$ cat config.mk
export PLATFORM = asap7
export DESIGN_NAME = bram_64_arb_flat
export DESIGN_NICKNAME = d
export VERILOG_FILES = /design/src/rtl/bram_64_arb_pkg.sv /design/src/rtl/bram_64_arb_if.sv /design/src/rtl/bram_64_arb_rr_arb_2.sv /design/src/rtl/bram_64_arb.sv /design/src/flat_wrapper.sv
export SDC_FILE = /design/constraint.sdc
export NUM_CORES = 1
export LEC_CHECK = 0
export BUFFER_PORTS_ARGS = -buffer_cell BUFx2_ASAP7_75t_R
export CAP_MARGIN = 10
export CORE_ASPECT_RATIO = 1.5
export CORE_MARGIN = 2
export CORE_UTILIZATION = 25
export CORNER = TC
export CTS_BUF_LIST = BUFx8_ASAP7_75t_R
export DETAILED_ROUTE_END_ITERATION = 10
export HOLD_SLACK_MARGIN = 3.0
export PLACE_DENSITY_LB_ADDON = 0.25
export SYNTH_ARGS = -nofsm -noshare
export SYNTH_HDL_FRONTEND = slang
export SYNTH_SLANG_ARGS = --single-unit
$ cat constraint.sdc
# times in ps, capacitances in fF
create_clock -name clk_in -period 330 [get_ports clk_in]
set_input_delay 49.5 -clock clk_in [delete_from_list [all_inputs] [get_ports clk_in]]
set_output_delay 49.5 -clock clk_in [all_outputs]
set_load 10 [all_outputs]
$ cat src/rtl/bram_64_arb_pkg.sv
// Shared types and defaults for the two-requester burst arbiter in front of
// port A of the 512 x 64-bit block RAM.
package bram_64_arb_pkg;

  localparam int ADDR_W_DEF = 9;
  localparam int LEN_W_DEF  = 4;
  localparam int REQ_N      = 2;
  localparam int DATA_W     = 64;
  localparam int BE_W       = DATA_W / 8;

  typedef enum logic {
    ST_IDLE  = 1'b0,
    ST_BURST = 1'b1
  } state_e;

  // Byte-lane merge used wherever a masked write has to be modelled.
  function automatic logic [DATA_W-1:0] merge_bytes(
    input logic [DATA_W-1:0] old_d,
    input logic [DATA_W-1:0] new_d,
    input logic [BE_W-1:0]   be
  );
    logic [DATA_W-1:0] res;
    res = old_d;
    for (int b = 0; b < BE_W; b++) begin
      if (be[b]) res[b*8 +: 8] = new_d[b*8 +: 8];
    end
    return res;
  endfunction

endpackage

$ cat src/rtl/bram_64_arb_if.sv
// Bundle of both requester channels plus the RAM port A signals; the arbiter
// sits on the slave side, clients and the RAM on the master side.
interface bram_64_arb_if
  import bram_64_arb_pkg::*;
#(
  parameter int ADDR_W = ADDR_W_DEF,
  parameter int LEN_W  = LEN_W_DEF
);

  logic              r0_req_in;
  logic              r0_wr_in;
  logic [ADDR_W-1:0] r0_addr_in;
  logic [LEN_W-1:0]  r0_len_in;
  logic              r0_gnt_out;
  logic              r0_beat_out;
  logic [DATA_W-1:0] r0_wr_d_in;
  logic [BE_W-1:0]   r0_we_in;
  logic [DATA_W-1:0] r0_rd_d_out;
  logic              r0_rd_vld_out;
  logic              r0_done_out;

  logic              r1_req_in;
  logic              r1_wr_in;
  logic [ADDR_W-1:0] r1_addr_in;
  logic [LEN_W-1:0]  r1_len_in;
  logic              r1_gnt_out;
  logic              r1_beat_out;
  logic [DATA_W-1:0] r1_wr_d_in;
  logic [BE_W-1:0]   r1_we_in;
  logic [DATA_W-1:0] r1_rd_d_out;
  logic              r1_rd_vld_out;
  logic              r1_done_out;

  logic              bram_en_out;
  logic [BE_W-1:0]   bram_we_out;
  logic [ADDR_W-1:0] bram_addr_out;
  logic [DATA_W-1:0] bram_wr_d_out;
  logic [DATA_W-1:0] bram_rd_d_in;

  modport slave (
    input  r0_req_in, r0_wr_in, r0_addr_in, r0_len_in, r0_wr_d_in, r0_we_in,
    output r0_gnt_out, r0_beat_out, r0_rd_d_out, r0_rd_vld_out, r0_done_out,
    input  r1_req_in, r1_wr_in, r1_addr_in, r1_len_in, r1_wr_d_in, r1_we_in,
    output r1_gnt_out, r1_beat_out, r1_rd_d_out, r1_rd_vld_out, r1_done_out,
    output bram_en_out, bram_we_out, bram_addr_out, bram_wr_d_out,
    input  bram_rd_d_in
  );

  modport master (
    output r0_req_in, r0_wr_in, r0_addr_in, r0_len_in, r0_wr_d_in, r0_we_in,
    input  r0_gnt_out, r0_beat_out, r0_rd_d_out, r0_rd_vld_out, r0_done_out,
    output r1_req_in, r1_wr_in, r1_addr_in, r1_len_in, r1_wr_d_in, r1_we_in,
    input  r1_gnt_out, r1_beat_out, r1_rd_d_out, r1_rd_vld_out, r1_done_out,
    input  bram_en_out, bram_we_out, bram_addr_out, bram_wr_d_out,
    output bram_rd_d_in
  );

endinterface

$ cat src/rtl/bram_64_arb_rr_arb_2.sv
// Two-way round-robin picker. Purely combinational: ptr_i = 0 favours
// requester 0, ptr_i = 1 favours requester 1; the pointer register is external.
module rr_arb_2 (
  input  logic [1:0] req_i,
  input  logic       ptr_i,
  output logic [1:0] gnt_o,
  output logic       ptr_o
);

  always_comb begin
    // NOTE: every output gets a default before any branch, so no path leaves
    // a value unassigned and no latch is inferred.
    gnt_o = 2'b00;
    ptr_o = ptr_i;

    unique case (req_i)
      2'b01:   gnt_o = 2'b01;
      2'b10:   gnt_o = 2'b10;
      2'b11:   gnt_o = ptr_i ? 2'b10 : 2'b01;
      default: gnt_o = 2'b00;
    endcase

    // Favour whichever side did not just win; a sole requester still wins.
    if (gnt_o[0])      ptr_o = 1'b1;
    else if (gnt_o[1]) ptr_o = 1'b0;
  end

endmodule

$ cat src/rtl/bram_64_arb.sv
// Round-robin burst arbiter sharing RAM port A between two clients. One beat
// per cycle in BURST; read data returns one cycle later with a valid strobe.
module bram_64_arb
  import bram_64_arb_pkg::*;
#(
  parameter int ADDR_W = ADDR_W_DEF,
  parameter int LEN_W  = LEN_W_DEF
) (
  input  logic          clk_in,
  input  logic          rst_in,
  bram_64_arb_if.slave  bus
);

  state_e             state_q, state_d;
  logic               owner_q, owner_d;
  logic               is_wr_q, is_wr_d;
  logic [ADDR_W-1:0]  addr_q,  addr_d;
  logic [LEN_W-1:0]   cnt_q,   cnt_d;
  logic               ptr_q,   ptr_d;
  logic [REQ_N-1:0]   rd_vld_q, rd_vld_d;

  logic               beat;
  logic               last_beat;
  logic               decide;
  logic [REQ_N-1:0]   arb_req;
  logic [REQ_N-1:0]   gnt;
  logic               ptr_nxt;
  logic               winner;
  logic [BE_W-1:0]    own_we;
  logic [DATA_W-1:0]  own_wd;

  assign beat      = (state_q == ST_BURST);
  assign last_beat = beat && (cnt_q == '0);
  // A decision can happen while idle or on the final beat, which is what
  // lets back-to-back bursts run without a bubble.
  assign decide    = (state_q == ST_IDLE) || last_beat;
  assign arb_req   = (decide && !rst_in) ? {bus.r1_req_in, bus.r0_req_in} : '0;
  assign winner    = gnt[1];

  rr_arb_2 u_rr_arb_2 (
    .req_i (arb_req),
    .ptr_i (ptr_q),
    .gnt_o (gnt),
    .ptr_o (ptr_nxt)
  );

  always_comb begin
    state_d  = state_q;
    owner_d  = owner_q;
    is_wr_d  = is_wr_q;
    addr_d   = addr_q;
    cnt_d    = cnt_q;
    ptr_d    = ptr_q;
    rd_vld_d = '0;

    if (beat && !is_wr_q) rd_vld_d[owner_q] = 1'b1;

    if (decide) begin
      if (gnt != '0) begin
        state_d = ST_BURST;
        owner_d = winner;
        is_wr_d = winner ? bus.r1_wr_in   : bus.r0_wr_in;
        addr_d  = winner ? bus.r1_addr_in : bus.r0_addr_in;
        cnt_d   = winner ? bus.r1_len_in  : bus.r0_len_in;
        ptr_d   = ptr_nxt;
      end else begin
        state_d = ST_IDLE;
      end
    end else begin
      addr_d = addr_q + 1'b1;
      cnt_d  = cnt_q - 1'b1;
    end
  end

  // NOTE: reset is synchronous and sampled only at the clock edge; it also
  // clears the pending read-valid pipeline so an aborted burst leaves no trace.
  always_ff @(posedge clk_in) begin
    if (rst_in) begin
      state_q  <= ST_IDLE;
      owner_q  <= 1'b0;
      is_wr_q  <= 1'b0;
      addr_q   <= '0;
      cnt_q    <= '0;
      ptr_q    <= 1'b0;
      rd_vld_q <= '0;
    end else begin
      // NOTE: non-blocking assignments so every register samples the
      // pre-edge values regardless of statement order.
      state_q  <= state_d;
      owner_q  <= owner_d;
      is_wr_q  <= is_wr_d;
      addr_q   <= addr_d;
      cnt_q    <= cnt_d;
      ptr_q    <= ptr_d;
      rd_vld_q <= rd_vld_d;
    end
  end

  assign own_we = owner_q ? bus.r1_we_in   : bus.r0_we_in;
  assign own_wd = owner_q ? bus.r1_wr_d_in : bus.r0_wr_d_in;

  assign bus.bram_en_out   = beat;
  assign bus.bram_addr_out = beat ? addr_q : '0;
  assign bus.bram_we_out   = (beat && is_wr_q) ? own_we : '0;
  assign bus.bram_wr_d_out = beat ? own_wd : '0;

  assign bus.r0_gnt_out    = gnt[0];
  assign bus.r1_gnt_out    = gnt[1];
  assign bus.r0_beat_out   = beat && !owner_q;
  assign bus.r1_beat_out   = beat &&  owner_q;
  // A reset landing on the last beat aborts the burst, so no done escapes.
  assign bus.r0_done_out   = last_beat && !owner_q && !rst_in;
  assign bus.r1_done_out   = last_beat &&  owner_q && !rst_in;
  assign bus.r0_rd_vld_out = rd_vld_q[0];
  assign bus.r1_rd_vld_out = rd_vld_q[1];
  assign bus.r0_rd_d_out   = bus.bram_rd_d_in;
  assign bus.r1_rd_d_out   = bus.bram_rd_d_in;

endmodule

$ cat src/flat_wrapper.sv
// flat-port wrapper written by rule: the top's interface ports become plain ports
module bram_64_arb_flat import bram_64_arb_pkg::*;
#(
  parameter int ADDR_W = ADDR_W_DEF,
  parameter int LEN_W  = LEN_W_DEF
)
  (clk_in, rst_in, bus_r0_req_in, bus_r0_wr_in, bus_r0_addr_in, bus_r0_len_in, bus_r0_wr_d_in, bus_r0_we_in, bus_r0_gnt_out, bus_r0_beat_out, bus_r0_rd_d_out, bus_r0_rd_vld_out, bus_r0_done_out, bus_r1_req_in, bus_r1_wr_in, bus_r1_addr_in, bus_r1_len_in, bus_r1_wr_d_in, bus_r1_we_in, bus_r1_gnt_out, bus_r1_beat_out, bus_r1_rd_d_out, bus_r1_rd_vld_out, bus_r1_done_out, bus_bram_en_out, bus_bram_we_out, bus_bram_addr_out, bus_bram_wr_d_out, bus_bram_rd_d_in);
  bram_64_arb_if #(.ADDR_W(ADDR_W), .LEN_W(LEN_W)) bus_i ();
  input  logic clk_in;
  input  logic rst_in;
  input wire logic [$bits(bus_i.r0_req_in)-1:0] bus_r0_req_in;
  input wire logic [$bits(bus_i.r0_wr_in)-1:0] bus_r0_wr_in;
  input wire logic [$bits(bus_i.r0_addr_in)-1:0] bus_r0_addr_in;
  input wire logic [$bits(bus_i.r0_len_in)-1:0] bus_r0_len_in;
  input wire logic [$bits(bus_i.r0_wr_d_in)-1:0] bus_r0_wr_d_in;
  input wire logic [$bits(bus_i.r0_we_in)-1:0] bus_r0_we_in;
  output wire logic [$bits(bus_i.r0_gnt_out)-1:0] bus_r0_gnt_out;
  output wire logic [$bits(bus_i.r0_beat_out)-1:0] bus_r0_beat_out;
  output wire logic [$bits(bus_i.r0_rd_d_out)-1:0] bus_r0_rd_d_out;
  output wire logic [$bits(bus_i.r0_rd_vld_out)-1:0] bus_r0_rd_vld_out;
  output wire logic [$bits(bus_i.r0_done_out)-1:0] bus_r0_done_out;
  input wire logic [$bits(bus_i.r1_req_in)-1:0] bus_r1_req_in;
  input wire logic [$bits(bus_i.r1_wr_in)-1:0] bus_r1_wr_in;
  input wire logic [$bits(bus_i.r1_addr_in)-1:0] bus_r1_addr_in;
  input wire logic [$bits(bus_i.r1_len_in)-1:0] bus_r1_len_in;
  input wire logic [$bits(bus_i.r1_wr_d_in)-1:0] bus_r1_wr_d_in;
  input wire logic [$bits(bus_i.r1_we_in)-1:0] bus_r1_we_in;
  output wire logic [$bits(bus_i.r1_gnt_out)-1:0] bus_r1_gnt_out;
  output wire logic [$bits(bus_i.r1_beat_out)-1:0] bus_r1_beat_out;
  output wire logic [$bits(bus_i.r1_rd_d_out)-1:0] bus_r1_rd_d_out;
  output wire logic [$bits(bus_i.r1_rd_vld_out)-1:0] bus_r1_rd_vld_out;
  output wire logic [$bits(bus_i.r1_done_out)-1:0] bus_r1_done_out;
  output wire logic [$bits(bus_i.bram_en_out)-1:0] bus_bram_en_out;
  output wire logic [$bits(bus_i.bram_we_out)-1:0] bus_bram_we_out;
  output wire logic [$bits(bus_i.bram_addr_out)-1:0] bus_bram_addr_out;
  output wire logic [$bits(bus_i.bram_wr_d_out)-1:0] bus_bram_wr_d_out;
  input wire logic [$bits(bus_i.bram_rd_d_in)-1:0] bus_bram_rd_d_in;
  assign bus_i.r0_req_in = bus_r0_req_in;
  assign bus_i.r0_wr_in = bus_r0_wr_in;
  assign bus_i.r0_addr_in = bus_r0_addr_in;
  assign bus_i.r0_len_in = bus_r0_len_in;
  assign bus_i.r0_wr_d_in = bus_r0_wr_d_in;
  assign bus_i.r0_we_in = bus_r0_we_in;
  assign bus_r0_gnt_out = bus_i.r0_gnt_out;
  assign bus_r0_beat_out = bus_i.r0_beat_out;
  assign bus_r0_rd_d_out = bus_i.r0_rd_d_out;
  assign bus_r0_rd_vld_out = bus_i.r0_rd_vld_out;
  assign bus_r0_done_out = bus_i.r0_done_out;
  assign bus_i.r1_req_in = bus_r1_req_in;
  assign bus_i.r1_wr_in = bus_r1_wr_in;
  assign bus_i.r1_addr_in = bus_r1_addr_in;
  assign bus_i.r1_len_in = bus_r1_len_in;
  assign bus_i.r1_wr_d_in = bus_r1_wr_d_in;
  assign bus_i.r1_we_in = bus_r1_we_in;
  assign bus_r1_gnt_out = bus_i.r1_gnt_out;
  assign bus_r1_beat_out = bus_i.r1_beat_out;
  assign bus_r1_rd_d_out = bus_i.r1_rd_d_out;
  assign bus_r1_rd_vld_out = bus_i.r1_rd_vld_out;
  assign bus_r1_done_out = bus_i.r1_done_out;
  assign bus_bram_en_out = bus_i.bram_en_out;
  assign bus_bram_we_out = bus_i.bram_we_out;
  assign bus_bram_addr_out = bus_i.bram_addr_out;
  assign bus_bram_wr_d_out = bus_i.bram_wr_d_out;
  assign bus_i.bram_rd_d_in = bus_bram_rd_d_in;
  bram_64_arb #(.ADDR_W(ADDR_W), .LEN_W(LEN_W)) u_core (.clk_in(clk_in), .rst_in(rst_in), .bus(bus_i));
endmodule
### Yosys cells after proc, flatten, opt, wreduce, memory -nomap -nowiden

Index checks and enable logic that the tools add are counted.
Widths: inputs -> output; s select.

* word-level logic and storage cells: 56
* flip-flop bits (word level): 19
* input bits: 240

* add/subtract/negate cells: 2
* reduce and logical (&&, ||, !) cells: 19
* bitwise gates (word level): 2
* eq/ne operators: 4
* $lt $le $gt $ge: 2
* mux-type cells: 20

Operator list (count)
* $mux 64: 2
* $mux 9: 4
* $mux 8: 2
* $mux 4: 3
* $logic_and 1x1->1: 11
* $add 9x1->9 const B: 1
* $pmux 2 s3: 1
* $mux 1: 5
* $eq 2x2->1 const B: 2
* $logic_not 4->1: 1
* $mux 2: 2
* $sub 4x1->4 const B: 1
* $logic_not 1->1: 3
* $eq 2x1->1 const B: 1
* $lt 1x2->1 const B: 1
* $ne 2x2->1 const B: 1
* $not 1->1: 2
* $reduce_and 2->1: 1
* $reduce_bool 2->1: 1
* $reduce_or 2->1: 1
* $demux 1 s1: 1
* $ge 1x1->1 const B: 1
* $logic_or 1x1->1: 1

### Depth between registers and ports, before layout

Gate-level depths: netlist (run 1).

* depth in word-level cells: 10
* depth in mapped cells: 7
* depth with buffers taken out: 5

### Cells and area by module

A second synthesis (run 1) with hierarchy kept.

* cell total of the unflattened synthesis: 545
* area total of the unflattened synthesis: 50.593 sq um

Modules (own cells, without submodules)
* bram_64_arb: cells an instance 539, area each 49.966 sq um, times used 1
* rr_arb_2: cells an instance 6, area each 0.627 sq um, times used 1

### Worst setup path before layout (run 1)

Ideal clock, no wire load.

* path kind: reg2out
* start: reg u_core.owner_q
* end: out bus_r1_done_out
* required time: 280.5 ps
* stages on the path, launching flop included: 5
* arrival time: 243.6 ps
* setup slack: 36.9 ps
* buffers on the path: 2
* path through: DFFHQNx1 > BUFx2 > BUFx2 > NOR2x1 > AND3x1

* longest elaborated chain between the ends: 2

Ends and longest elaborated chain
* start, declared: RTL line bram_64_arb.sv:15 `logic owner_q, owner_d;`
* start signal, assigned: RTL line bram_64_arb.sv:90 `owner_q <= owner_d;`
* $logic_and 1x1->1 (2 in a row): RTL line bram_64_arb.sv:113 `assign bus.r1_done_out = last_beat && owner_q && !rst_in;`
* end, declared: RTL line flat_wrapper.sv:32 `output wire logic [$bits(bus_i.r1_done_out)-1:0] bus_r1_done_out;`

No other way between the ends.

### Worst setup path in the final report (run 1)

* start: reg u_core.owner_q
* end: out bus_bram_we_out[0]

* longest elaborated chain between the ends: 2

Ends and longest elaborated chain
* $mux 8: RTL line bram_64_arb.sv:99 `assign own_we = owner_q ? bus.r1_we_in : bus.r0_we_in;`
* $mux 8: RTL line bram_64_arb.sv:104 `assign bus.bram_we_out = (beat && is_wr_q) ? own_we : '0;`
* end, declared: RTL line flat_wrapper.sv:34 `output wire logic [$bits(bus_i.bram_we_out)-1:0] bus_bram_we_out;`

No other way between the ends.

==> results of run 1 <==
## final timing paths
kind	startpoint	slack (ps)	endpoint
worst max-delay path	u_core.owner_q$_SDFFE_PP0P_	-3	bus_bram_we_out[0]
worst min-delay path	bus_r0_wr_in	44	u_core.is_wr_q$_SDFFE_PP0P_
worst max register to register	u_core.cnt_q[0]$_SDFFE_PP0P_	60	u_core.addr_q[7]$_SDFFE_PP0P_
worst min register to register	u_core.is_wr_q$_SDFFE_PP0P_	65	u_core.rd_vld_q[0]$_SDFF_PP0_
## cells by family (layout without fill, tap and decap cells)
| kind of cell | count (synthesis) | count (layout) |
|---|---|---|
| AO/OA/AOI/OAI | 121 | 121 |
| XOR/XNOR | 2 | 2 |
| buffers and inverters | 182 | 306 |
| flip-flops | 19 | 19 |
| AND/OR/NAND/NOR | 207 | 207 |
## where the power goes
group / switching [W] / total [W] / internal (W)
Sequential: 0.0000105 / 0.0000899 / 0.0000794
Clock: 0.0000236 / 0.0000553 / 0.0000317
Combinational: 0.000165 / 0.000304 / 0.000139
## worst reg2reg max path: stages (launching register included)
cell and delay [ps]:
DFFHQNx1_ASAP7_75t_R 70, AND4x2_ASAP7_75t_R 52, OR2x2_ASAP7_75t_R 29, BUFx3_ASAP7_75t_R 29, OA21x2_ASAP7_75t_R 26, AO32x1_ASAP7_75t_R 24
AND3x2_ASAP7_75t_R 27
## final cells by class
cell class | count | area [sq um]
fill | 983 | 131
multi-input combinational | 330 | 31.2
timing repair buffer | 283 | 21.3
sequential | 19 | 5.55
tap | 126 | 3.67
inverter | 19 | 0.889
clock buffer | 3 | 0.525
clock inverter | 1 | 0.0583
## state kept, by name, summed over array words and instances (netlist names)
name,flops
u_core.owner_q,1
u_core.is_wr_q,1
u_core.rd_vld_q,2
u_core.bus.bram_en_out,1
u_core.cnt_q,4
u_core.addr_q,9
u_core.ptr_q,1
## metal layers
layer	part of all wire [%]	GRT usage, %
M7	0	0
M6	2.1	1.56
M5	7.1	2.58
M4	20	6.29
M3	35	10.7
M2	36	14.1
## metrics by stage
| stage | TNS (ps) | setup slack [ps] | hold slack (ps) | area [sq um] |
|---|---|---|---|---|
| 6_report | -5.88 | -2.97 | 43.6 | 63.2 |
| 5_1_grt | -1.03 | -1.03 | 43.4 | 63.2 |
| 2_1_floorplan | 0 | 36.9 | 62.7 | 49.5 |
| 3_3_place_gp | 0 | 53.2 | 68.1 | 62.3 |
| 3_5_place_dp | 0 | 52.2 | 66.7 | 62.3 |
| 4_1_cts | 0 | 1.00 | 43.0 | 62.9 |
## synthesized netlist by cell type, types with 2 or more instances
library cell / number / area [sq um]
BUFx2_ASAP7_75t_R: 155 / 11.3
AOI21x1_ASAP7_75t_R: 2 / 0.233
OR3x1_ASAP7_75t_R: 6 / 0.525
OA22x2_ASAP7_75t_R: 5 / 0.729
NAND2x1_ASAP7_75t_R: 13 / 1.14
XOR2x2_ASAP7_75t_R: 2 / 0.321
OA211x2_ASAP7_75t_R: 6 / 0.700
OR4x1_ASAP7_75t_R: 3 / 0.306
AND2x2_ASAP7_75t_R: 152 / 13.3
NOR2x1_ASAP7_75t_R: 15 / 1.31
DFFHQNx1_ASAP7_75t_R: 19 / 5.54
AO222x2_ASAP7_75t_R: 2 / 0.350
AND4x1_ASAP7_75t_R: 3 / 0.306
AO21x1_ASAP7_75t_R: 79 / 6.91
AO22x1_ASAP7_75t_R: 2 / 0.262
AO32x1_ASAP7_75t_R: 5 / 0.583
AND3x1_ASAP7_75t_R: 8 / 0.700
OA21x2_ASAP7_75t_R: 8 / 0.816
BUFx3_ASAP7_75t_R: 6 / 0.525
OR2x2_ASAP7_75t_R: 3 / 0.262
OAI21x1_ASAP7_75t_R: 4 / 0.467
OAI22x1_ASAP7_75t_R: 3 / 0.437
INVx1_ASAP7_75t_R: 18 / 0.787
## what timing repair did
action	in CTS	in global routing
gates resized for setup	0	9
endpoints found under the hold margin	0	0
endpoints found under the setup margin	0	52
## placed cells by master (no fill, tap or decap), types with 2 or more instances in the layout
cell type and n:
AO21x1_ASAP7_75t_R 79, BUFx6f_ASAP7_75t_R 4, INVx1_ASAP7_75t_R 16, AOI21x1_ASAP7_75t_R 2
BUFx8_ASAP7_75t_R 3, OAI21x1_ASAP7_75t_R 4, OR3x1_ASAP7_75t_R 6, INVx2_ASAP7_75t_R 3
AO32x1_ASAP7_75t_R 5, OA21x2_ASAP7_75t_R 8, AND4x1_ASAP7_75t_R 2, BUFx2_ASAP7_75t_R 265
AND3x1_ASAP7_75t_R 8, NOR2x1_ASAP7_75t_R 15, OAI22x1_ASAP7_75t_R 3, BUFx3_ASAP7_75t_R 13
AND2x2_ASAP7_75t_R 148, OR4x1_ASAP7_75t_R 3, AO222x2_ASAP7_75t_R 2, OA22x2_ASAP7_75t_R 5
XOR2x2_ASAP7_75t_R 2, AND2x4_ASAP7_75t_R 4, OR2x2_ASAP7_75t_R 3, NAND2x1_ASAP7_75t_R 13
OA211x2_ASAP7_75t_R 6, AO22x1_ASAP7_75t_R 2, DFFHQNx1_ASAP7_75t_R 18
==> impl_table.tex, run 1 <==
\begin{tabular}{lr}
\hline
Metric & Value \\
\hline
\multicolumn{2}{l}{\textbf{STA}} \\
Final count of pins violating max slew & 0 \\
Headroom to the max-slew limit & 75.6\% \\
Fraction of the cycle the final worst path needs & 101\% \\
Final worst path period need & 333 ps \\
Minimum setup slack in the final design & -2.97 ps \\
Clock tree skew after final layout & 2.51 ps \\
Highest achievable clock rate & around 3.0 GHz \\
Setup repair after global routing missed its margin & yes \\
Final hold violation count & 0 \\
Actual slew at the worst max-slew pin & 78.2 ps \\
Final Setup Violations & 3 \\
\multicolumn{2}{l}{\textbf{Worst hold path}} \\
Hold path cells & 3 \\
Worst Hold Class & primary input to flop \\
\multicolumn{2}{l}{\textbf{Drt}} \\
DRC Markers & 0 \\
Average detailed-routed wire length per instance & 2.59 um \\
M4 routed WL & 400 um \\
Remaining antenna violation count after routing & 0 \\
Wire length on M3 & 709 um \\
Detailed Routing Iterations Pass 1 & 4 \\
Post-detailed-route via-to-cell ratio & $\sim$6.1 \\
Iteration-0 DRC count of the detailed router & 152 \\
Sum of routed wire length over all layers & 2020 um \\
Overall via count from detail\_route & 4743 \\
Detailed-routing wirelength on M2 & approximately 720 um \\
\multicolumn{2}{l}{\textbf{Worst setup path}} \\
Worst Path Max Fanout & 59 \\
Worst path top cell family by delay & flip-flops \\
Buf+Inv Stages, Crit Path & 2 \\
Critical path launch point type & flop \\
Arrival time at the worst endpoint & 283 ps \\
Critical Path RT & between 200 and 300 ps \\
Number of gates on the worst path with buffers counted & 5 \\
Slowest cell on crit path & DFFHQNx2\_ASAP7\_75t\_R \\
CP Capture Type & output pin \\
Crit Path Class & flop to output pin \\
Worst reg-to-reg path cell count & 6 \\
CP max stage delay & 73 ps \\
Cell-by-cell listing of the critical path & BUFx12f > AND2x2 > AO21x1 > AND2x2 > BUFx2 \\
Most frequent cell on the critical path & AND2x2\_ASAP7\_75t\_R \\
\multicolumn{2}{l}{\textbf{Logic synthesis}} \\
Dominant combinational cell family by area after synthesis & simple AND/OR/NAND/NOR gates \\
Count of distinct cell types in the synthesized netlist & 35 \\
Fraction of the mapped netlist area in adder cells & 0\% \\
Syn Std Cell Area & 49.5 sq um \\
Total number of yosys warnings & 1 \\
Syn avg cell area & 0.0932 sq um \\
Flip-flop and latch count after synthesis & 19 \\
Fraction of the yosys area taken by sequential cells & between 10 and 15\% \\
Share of flip-flops with an asynchronous set or reset & 0\% \\
Commonest register cell after synthesis & DFFHQNx1\_ASAP7\_75t\_R \\
Share of the synthesized netlist area taken by xor and xnor gates & 0.648\% \\
Simple-gate portion of the synthesized area & 37.1\% \\
Synth Instances & about 530 \\
Share of the synthesized area in compound gates (AO/OA/AOI/OAI) & 24.9\% \\
Total nets after synthesis & between 700 and 800 \\
\multicolumn{2}{l}{\textbf{Finish}} \\
Area grow syn2layout & 27.9\% \\
Fin nets & between 800 and 900 \\
Proportion of layout cells with a drive suffix above 1 & 72.4\% \\
Utilization after layout & 32.6\% \\
Non-Filler Instances & 781 \\
Ant. Diodes & 0 \\
\multicolumn{2}{l}{\textbf{Run status}} \\
Run status & complete, but fails checks \\
Violated checks & negative setup slack \\
\multicolumn{2}{l}{\textbf{Die}} \\
Height of the die & 21.2 um \\
FP Rows & 63 \\
I/O pin count & 458 \\
Core Footprint & 194 sq um \\
DIE AREA & 329 sq um \\
Die X-Extent & 15.5 um \\
Starting Density & 25.5\% \\
\multicolumn{2}{l}{\textbf{CTS}} \\
Clk buf depth & 2 \\
Number of sinks driven by the clock tree & 19 \\
Clock input transition at the sequential cells of the worst setup and hold paths & 16 ps \\
Cell at the root of the clock tree & BUFx8\_ASAP7\_75t\_R \\
Number of H-tree branching levels & 1 \\
Clock tree from TritonCTS & built \\
Post-CTS setup buffers & 0 \\
Clock latency at the later pin of the worst-skew pair & around 46 ps \\
Number of clock buffers inserted by TritonCTS & 3 \\
Hold bufs inserted after CTS & 0 \\
\multicolumn{2}{l}{\textbf{Run}} \\
MaxCap Viol Count & 0 \\
\multicolumn{2}{l}{\textbf{Pwr}} \\
Total power per unit cell area & 7100 nW/um\^{}2 \\
Largest vdd supply drop & 1.60 mV \\
Lkg Pwr & 59.6 nW \\
Overall power consumption & 0.000449 W \\
\multicolumn{2}{l}{\textbf{Place}} \\
GP Congestion & 0.580 \\
Number of placed instances, taps included & 777 \\
Quantity of I/O buffers inserted on ports & roughly 270 \\
Sum of net half-perimeters after detailed placement & 1750 um \\
\multicolumn{2}{l}{\textbf{Global routing}} \\
Total gr overflow & 0 \\
Largest net degree at the start of global routing & 62 \\
Vias in the first global route & about 4600 \\
Global-route wire length before repair & 2870 um \\
Tot GR Track Use & between 6 and 7\% \\
\hline
\end{tabular}
Note: power is estimated with default switching activity, not from simulation.
==> run 2: changes to the inputs <==
Settings changed: SYNTH_HIERARCHICAL set to 1, SYNTH_MINIMUM_KEEP_SIZE set to 0.
==> run 2 against run 1 <==
  * The run now ends clean
  * Hold slack lost 0.064 ps
  * Clock skew shrank 1.6 ps
  * Critical path depth is the same
  * Largest power group unchanged
  * First-iteration DRC count shrank 60%
  * Sequential share of layout area shrank 0.33 points
  * Sequential power grew 4.4%
  * Synthesized area grew 2.3%
  * Total power grew 16%
  * Global-route usage shrank 0.21 points
  * Fmax grew 3.5%
==> impl_table.tex, run 2 <==
\begin{tabular}{lr}
\hline
Metric & Value \\
\hline
\multicolumn{2}{l}{\textbf{STA}} \\
Clock tree skew after final layout & roughly 0.9 ps \\
Final count of pins violating max slew & 0 \\
Final hold violation count & 0 \\
Headroom to the max-slew limit & 70.5\% \\
Actual slew at the worst max-slew pin & approximately 94 ps \\
Final Setup Violations & 0 \\
Highest achievable clock rate & just over 3 GHz \\
Sum Neg Setup Slack & 0 ps \\
Minimum setup slack in the final design & 8.19 ps \\
Fraction of the cycle the final worst path needs & 97.5\% \\
Final worst path period need & 322 ps \\
\multicolumn{2}{l}{\textbf{Logic synthesis}} \\
Commonest register cell after synthesis & DFFHQNx1\_ASAP7\_75t\_R \\
Total nets after synthesis & about 790 \\
Syn avg cell area & 0.0928 sq um \\
Count of distinct cell types in the synthesized netlist & 33 \\
Flip-flop and latch count after synthesis & 19 \\
Total number of yosys warnings & 34 \\
Most area-consuming cells after synthesis & AND2x2\_ASAP7\_75t\_R, BUFx2\_ASAP7\_75t\_R, AO21x1\_ASAP7\_75t\_R \\
Share of flip-flops with an asynchronous set or reset & 0\% \\
Post-synth top area cell & AND2x2\_ASAP7\_75t\_R \\
Syn Std Cell Area & 50.6 sq um \\
Synth Instances & 545 \\
Most used standard cell by instance count after synthesis & BUFx2\_ASAP7\_75t\_R \\
Fraction of the yosys area taken by sequential cells & 11.0\% \\
Synth cell count leaders & BUFx2\_ASAP7\_75t\_R, AND2x2\_ASAP7\_75t\_R, AO21x1\_ASAP7\_75t\_R \\
Fraction of synthesized cell area taken by the top area cell type & 27.8\% \\
\multicolumn{2}{l}{\textbf{Finish}} \\
Largest regs & u\_core/addr\_q: 9 flops, u\_core/cnt\_q: 4 flops, u\_core/rd\_vld\_q: 2 flops \\
Ant. Diodes & 0 \\
Most common cell after layout, fill and taps aside & BUFx2\_ASAP7\_75t\_R \\
Top library cells by usage in the layout, fill and taps aside & BUFx2\_ASAP7\_75t\_R, AND2x2\_ASAP7\_75t\_R, AO21x1\_ASAP7\_75t\_R \\
Number of flip-flops under the largest register name & 9 \\
Filler Cell Count & 1018 \\
Proportion of layout cells with a drive suffix above 1 & 72.5\% \\
Fin nets & approximately 920 \\
Area grow syn2layout & 29.9\% \\
Largest Register & u\_core/addr\_q \\
\multicolumn{2}{l}{\textbf{CTS}} \\
Clock input transition at the sequential cells of the worst setup and hold paths & about 15 ps \\
Cell at the root of the clock tree & BUFx8\_ASAP7\_75t\_R \\
Clk buf depth & 2 \\
Clock latency at the later pin of the worst-skew pair & approximately 45 ps \\
Number of sinks driven by the clock tree & 19 \\
Number of clock buffers inserted by TritonCTS & 3 \\
Clock tree from TritonCTS & built \\
Number of H-tree branching levels & 1 \\
\multicolumn{2}{l}{\textbf{Worst setup path}} \\
Critical Path RT & 281 ps \\
CP Capture Type & output pin \\
Capture instance of the worst register-to-register path & u\_core/addr\_q[8]\$\_SDFFE\_PP0P\_ \\
Arrival time at the worst endpoint & 272 ps \\
Critical path launch point type & flop \\
Cell-by-cell listing of the critical path & INVx2 > BUFx8 > AO21x1 > AND2x2 > BUFx2 \\
Worst path top cell family by delay & buffers and inverters \\
Critical path origin & u\_core/owner\_q\$\_SDFFE\_PP0P\_ \\
Number of gates on the worst path with buffers counted & 5 \\
CP max stage delay & between 60 and 70 ps \\
Reg2Reg Launch Point & u\_core/cnt\_q[1]\$\_SDFFE\_PP0P\_ \\
Buf+Inv Stages, Crit Path & 3 \\
Worst Path Max Fanout & 63 \\
Slack of the worst reg-to-reg path & 10 ps \\
Worst reg-to-reg path cell count & 9 \\
Slowest cell on crit path & DFFHQNx2\_ASAP7\_75t\_R \\
End point of the critical path & bus\_bram\_wr\_d\_out[45] \\
Crit Path Class & flop to output pin \\
\multicolumn{2}{l}{\textbf{Die}} \\
I/O pin count & 458 \\
FP Rows & 63 \\
Die X-Extent & 15.6 um \\
Core Footprint & approximately 200 sq um \\
DIE AREA & between 300 and 400 sq um \\
Starting Density & about a quarter \\
Height of the die & 21.4 um \\
\multicolumn{2}{l}{\textbf{Drt}} \\
Average detailed-routed wire length per instance & between 2 and 2.5 um \\
Overall via count from detail\_route & 4899 \\
Post-detailed-route via-to-cell ratio & 6.11 \\
DRC Markers & 0 \\
Detailed Routing Iterations Pass 1 & 3 \\
Sum of routed wire length over all layers & between 1500 and 2000 um \\
Remaining antenna violation count after routing & 0 \\
Iteration-0 DRC count of the detailed router & 61 \\
\multicolumn{2}{l}{\textbf{Global routing}} \\
Vias in the first global route & 4744 \\
Global-route wire length before repair & 2850 um \\
Tot GR Track Use & 6.71\% \\
Largest net degree at the start of global routing & 64 \\
Total gr overflow & 0 \\
\multicolumn{2}{l}{\textbf{Pwr}} \\
Power share of the sequential group & 18.0\% \\
Net switching power & 0.000240 W \\
Total power per unit cell area & 7920 nW/um\^{}2 \\
Power Internal & 0.000281 W \\
Relative contribution of combinational cells to total power & a little under three quarters \\
Largest vdd supply drop & around 2.0 mV \\
Lkg Pwr & 64.6 nW \\
Clock network fraction of total power & 10.4\% \\
Net switching fraction of the power & a little under half \\
\multicolumn{2}{l}{\textbf{Worst hold path}} \\
Worst Hold Class & primary input to flop \\
\multicolumn{2}{l}{\textbf{Place}} \\
Quantity of I/O buffers inserted on ports & 265 \\
Sum of net half-perimeters after detailed placement & 1720 um \\
GP Congestion & 0.566 \\
Worst setup slack before clock tree synthesis & roughly 5.5 ps \\
\multicolumn{2}{l}{\textbf{Run status}} \\
Run status & completed \\
\multicolumn{2}{l}{\textbf{Run}} \\
MaxCap Viol Count & 0 \\
\hline
\end{tabular}
## run 2: cell types whose count changed after synthesis, moves of 3 or more
| cell | delta |
|---|---|
| AOI21x1_ASAP7_75t_R | +3 |
| NAND2x1_ASAP7_75t_R | -5 |
| AO21x1_ASAP7_75t_R | +5 |
| OA22x2_ASAP7_75t_R | -5 |
| NOR2x1_ASAP7_75t_R | +3 |
| INVx1_ASAP7_75t_R | -3 |
| AND3x1_ASAP7_75t_R | +4 |
| OAI21x1_ASAP7_75t_R | +3 |
| BUFx3_ASAP7_75t_R | -6 |
| AND2x2_ASAP7_75t_R | +9 |
| AO32x1_ASAP7_75t_R | -4 |
| BUFx2_ASAP7_75t_R | +7 |
## run 2: worst min-delay path by stage
stage | to | cells past startpoint | slack, ps | startpoint
6_report | u_core/addr_q[4]$_SDFFE_PP0P_ | 4 | 44 | bus_r0_addr_in[4]
5_1_grt | u_core/addr_q[4]$_SDFFE_PP0P_ | 4 | 44 | bus_r0_addr_in[4]
4_1_cts | u_core/addr_q[4]$_SDFFE_PP0P_ | 4 | 43 | bus_r0_addr_in[4]
3_5_place_dp | u_core/rd_vld_q[1]$_SDFF_PP0_ | 1 | 67 | u_core/is_wr_q$_SDFFE_PP0P_
3_3_place_gp | u_core/rd_vld_q[1]$_SDFF_PP0_ | 1 | 67 | u_core/is_wr_q$_SDFFE_PP0P_
2_1_floorplan | u_core/addr_q[4]$_SDFFE_PP0P_ | 2 | 63 | rst_in
## run 2: through the flow
stage | cells | utilization (%) | hold WS [ps] | area (sq um) | power, W
2_1_floorplan | 545 | - | 62.9 | 51.1 | 0.000492
3_3_place_gp | 794 | 32.5 | 67.1 | 64.0 | 0.000460
3_5_place_dp | 794 | 32.5 | 66.6 | 64.0 | 0.000462
4_1_cts | 798 | 32.9 | 43.1 | 64.7 | 0.000517
5_1_grt | 802 | 33.4 | 44.4 | 65.7 | 0.000539
6_report | 802 | 33.4 | 43.6 | 65.7 | 0.000521
## run 2: repair_timing
| action | 4_1_cts | 5_1_grt |
|---|---|---|
| setup endpoints to repair | 5 | 79 |
| hold buffers | 0 | 0 |
| setup buffers | 0 | 4 |
| gates resized for setup | 7 | 18 |
## run 2: final cells by class
type	instances	area, sq um	share of cell area (%)
clock inverter	1	0.0437	0.0666
timing repair buffer	292	22.8	34.6
tap	126	3.67	5.59
inverter	16	0.802	1.22
clock buffer	3	0.525	0.799
multi-input combinational	345	32.3	49.2
sequential	19	5.55	8.46
## run 2: cell families after synthesis
| family | after synthesis | share of synthesized area, % |
|---|---|---|
| AO/OA/AOI/OAI | 121 | 23.7 |
| buffers and inverters | 181 | 25.6 |
| XOR/XNOR | 1 | 0.346 |
| AND/OR/NAND/NOR | 223 | 39.4 |
| flip-flops | 19 | 11.0 |
## run 2: layer usage
metal,part of all wire (%),wire (um),track usage (%)
M5,9.0,178,3.52
M4,17,331,5.06
M7,0,0,0
M2,34,675,12.6
M3,39,771,11.6
M6,1.3,25,0.957
## run 2: worst reg2reg max path, stage delays in order (launching register included)
cell and delay (ps):
DFFHQNx1_ASAP7_75t_R 54, AND4x2_ASAP7_75t_R 39, OR2x2_ASAP7_75t_R 25, AND3x4_ASAP7_75t_R 31, NAND2x2_ASAP7_75t_R 11, AND2x4_ASAP7_75t_R 24, OR2x2_ASAP7_75t_R 33, OA211x2_ASAP7_75t_R 40
OR4x1_ASAP7_75t_R 42, OAI21x1_ASAP7_75t_R 10
## run 2: power by group through the flow
stage	Clock [W]	Sequential (W)	Combinational, W
floorplan	0	0.0000943	0.000398
global placement	0	0.0000961	0.000364
detailed placement	0	0.0000960	0.000366
CTS	0.0000554	0.0000939	0.000368
global route	0.0000578	0.0000946	0.000387
finish	0.0000544	0.0000939	0.000372
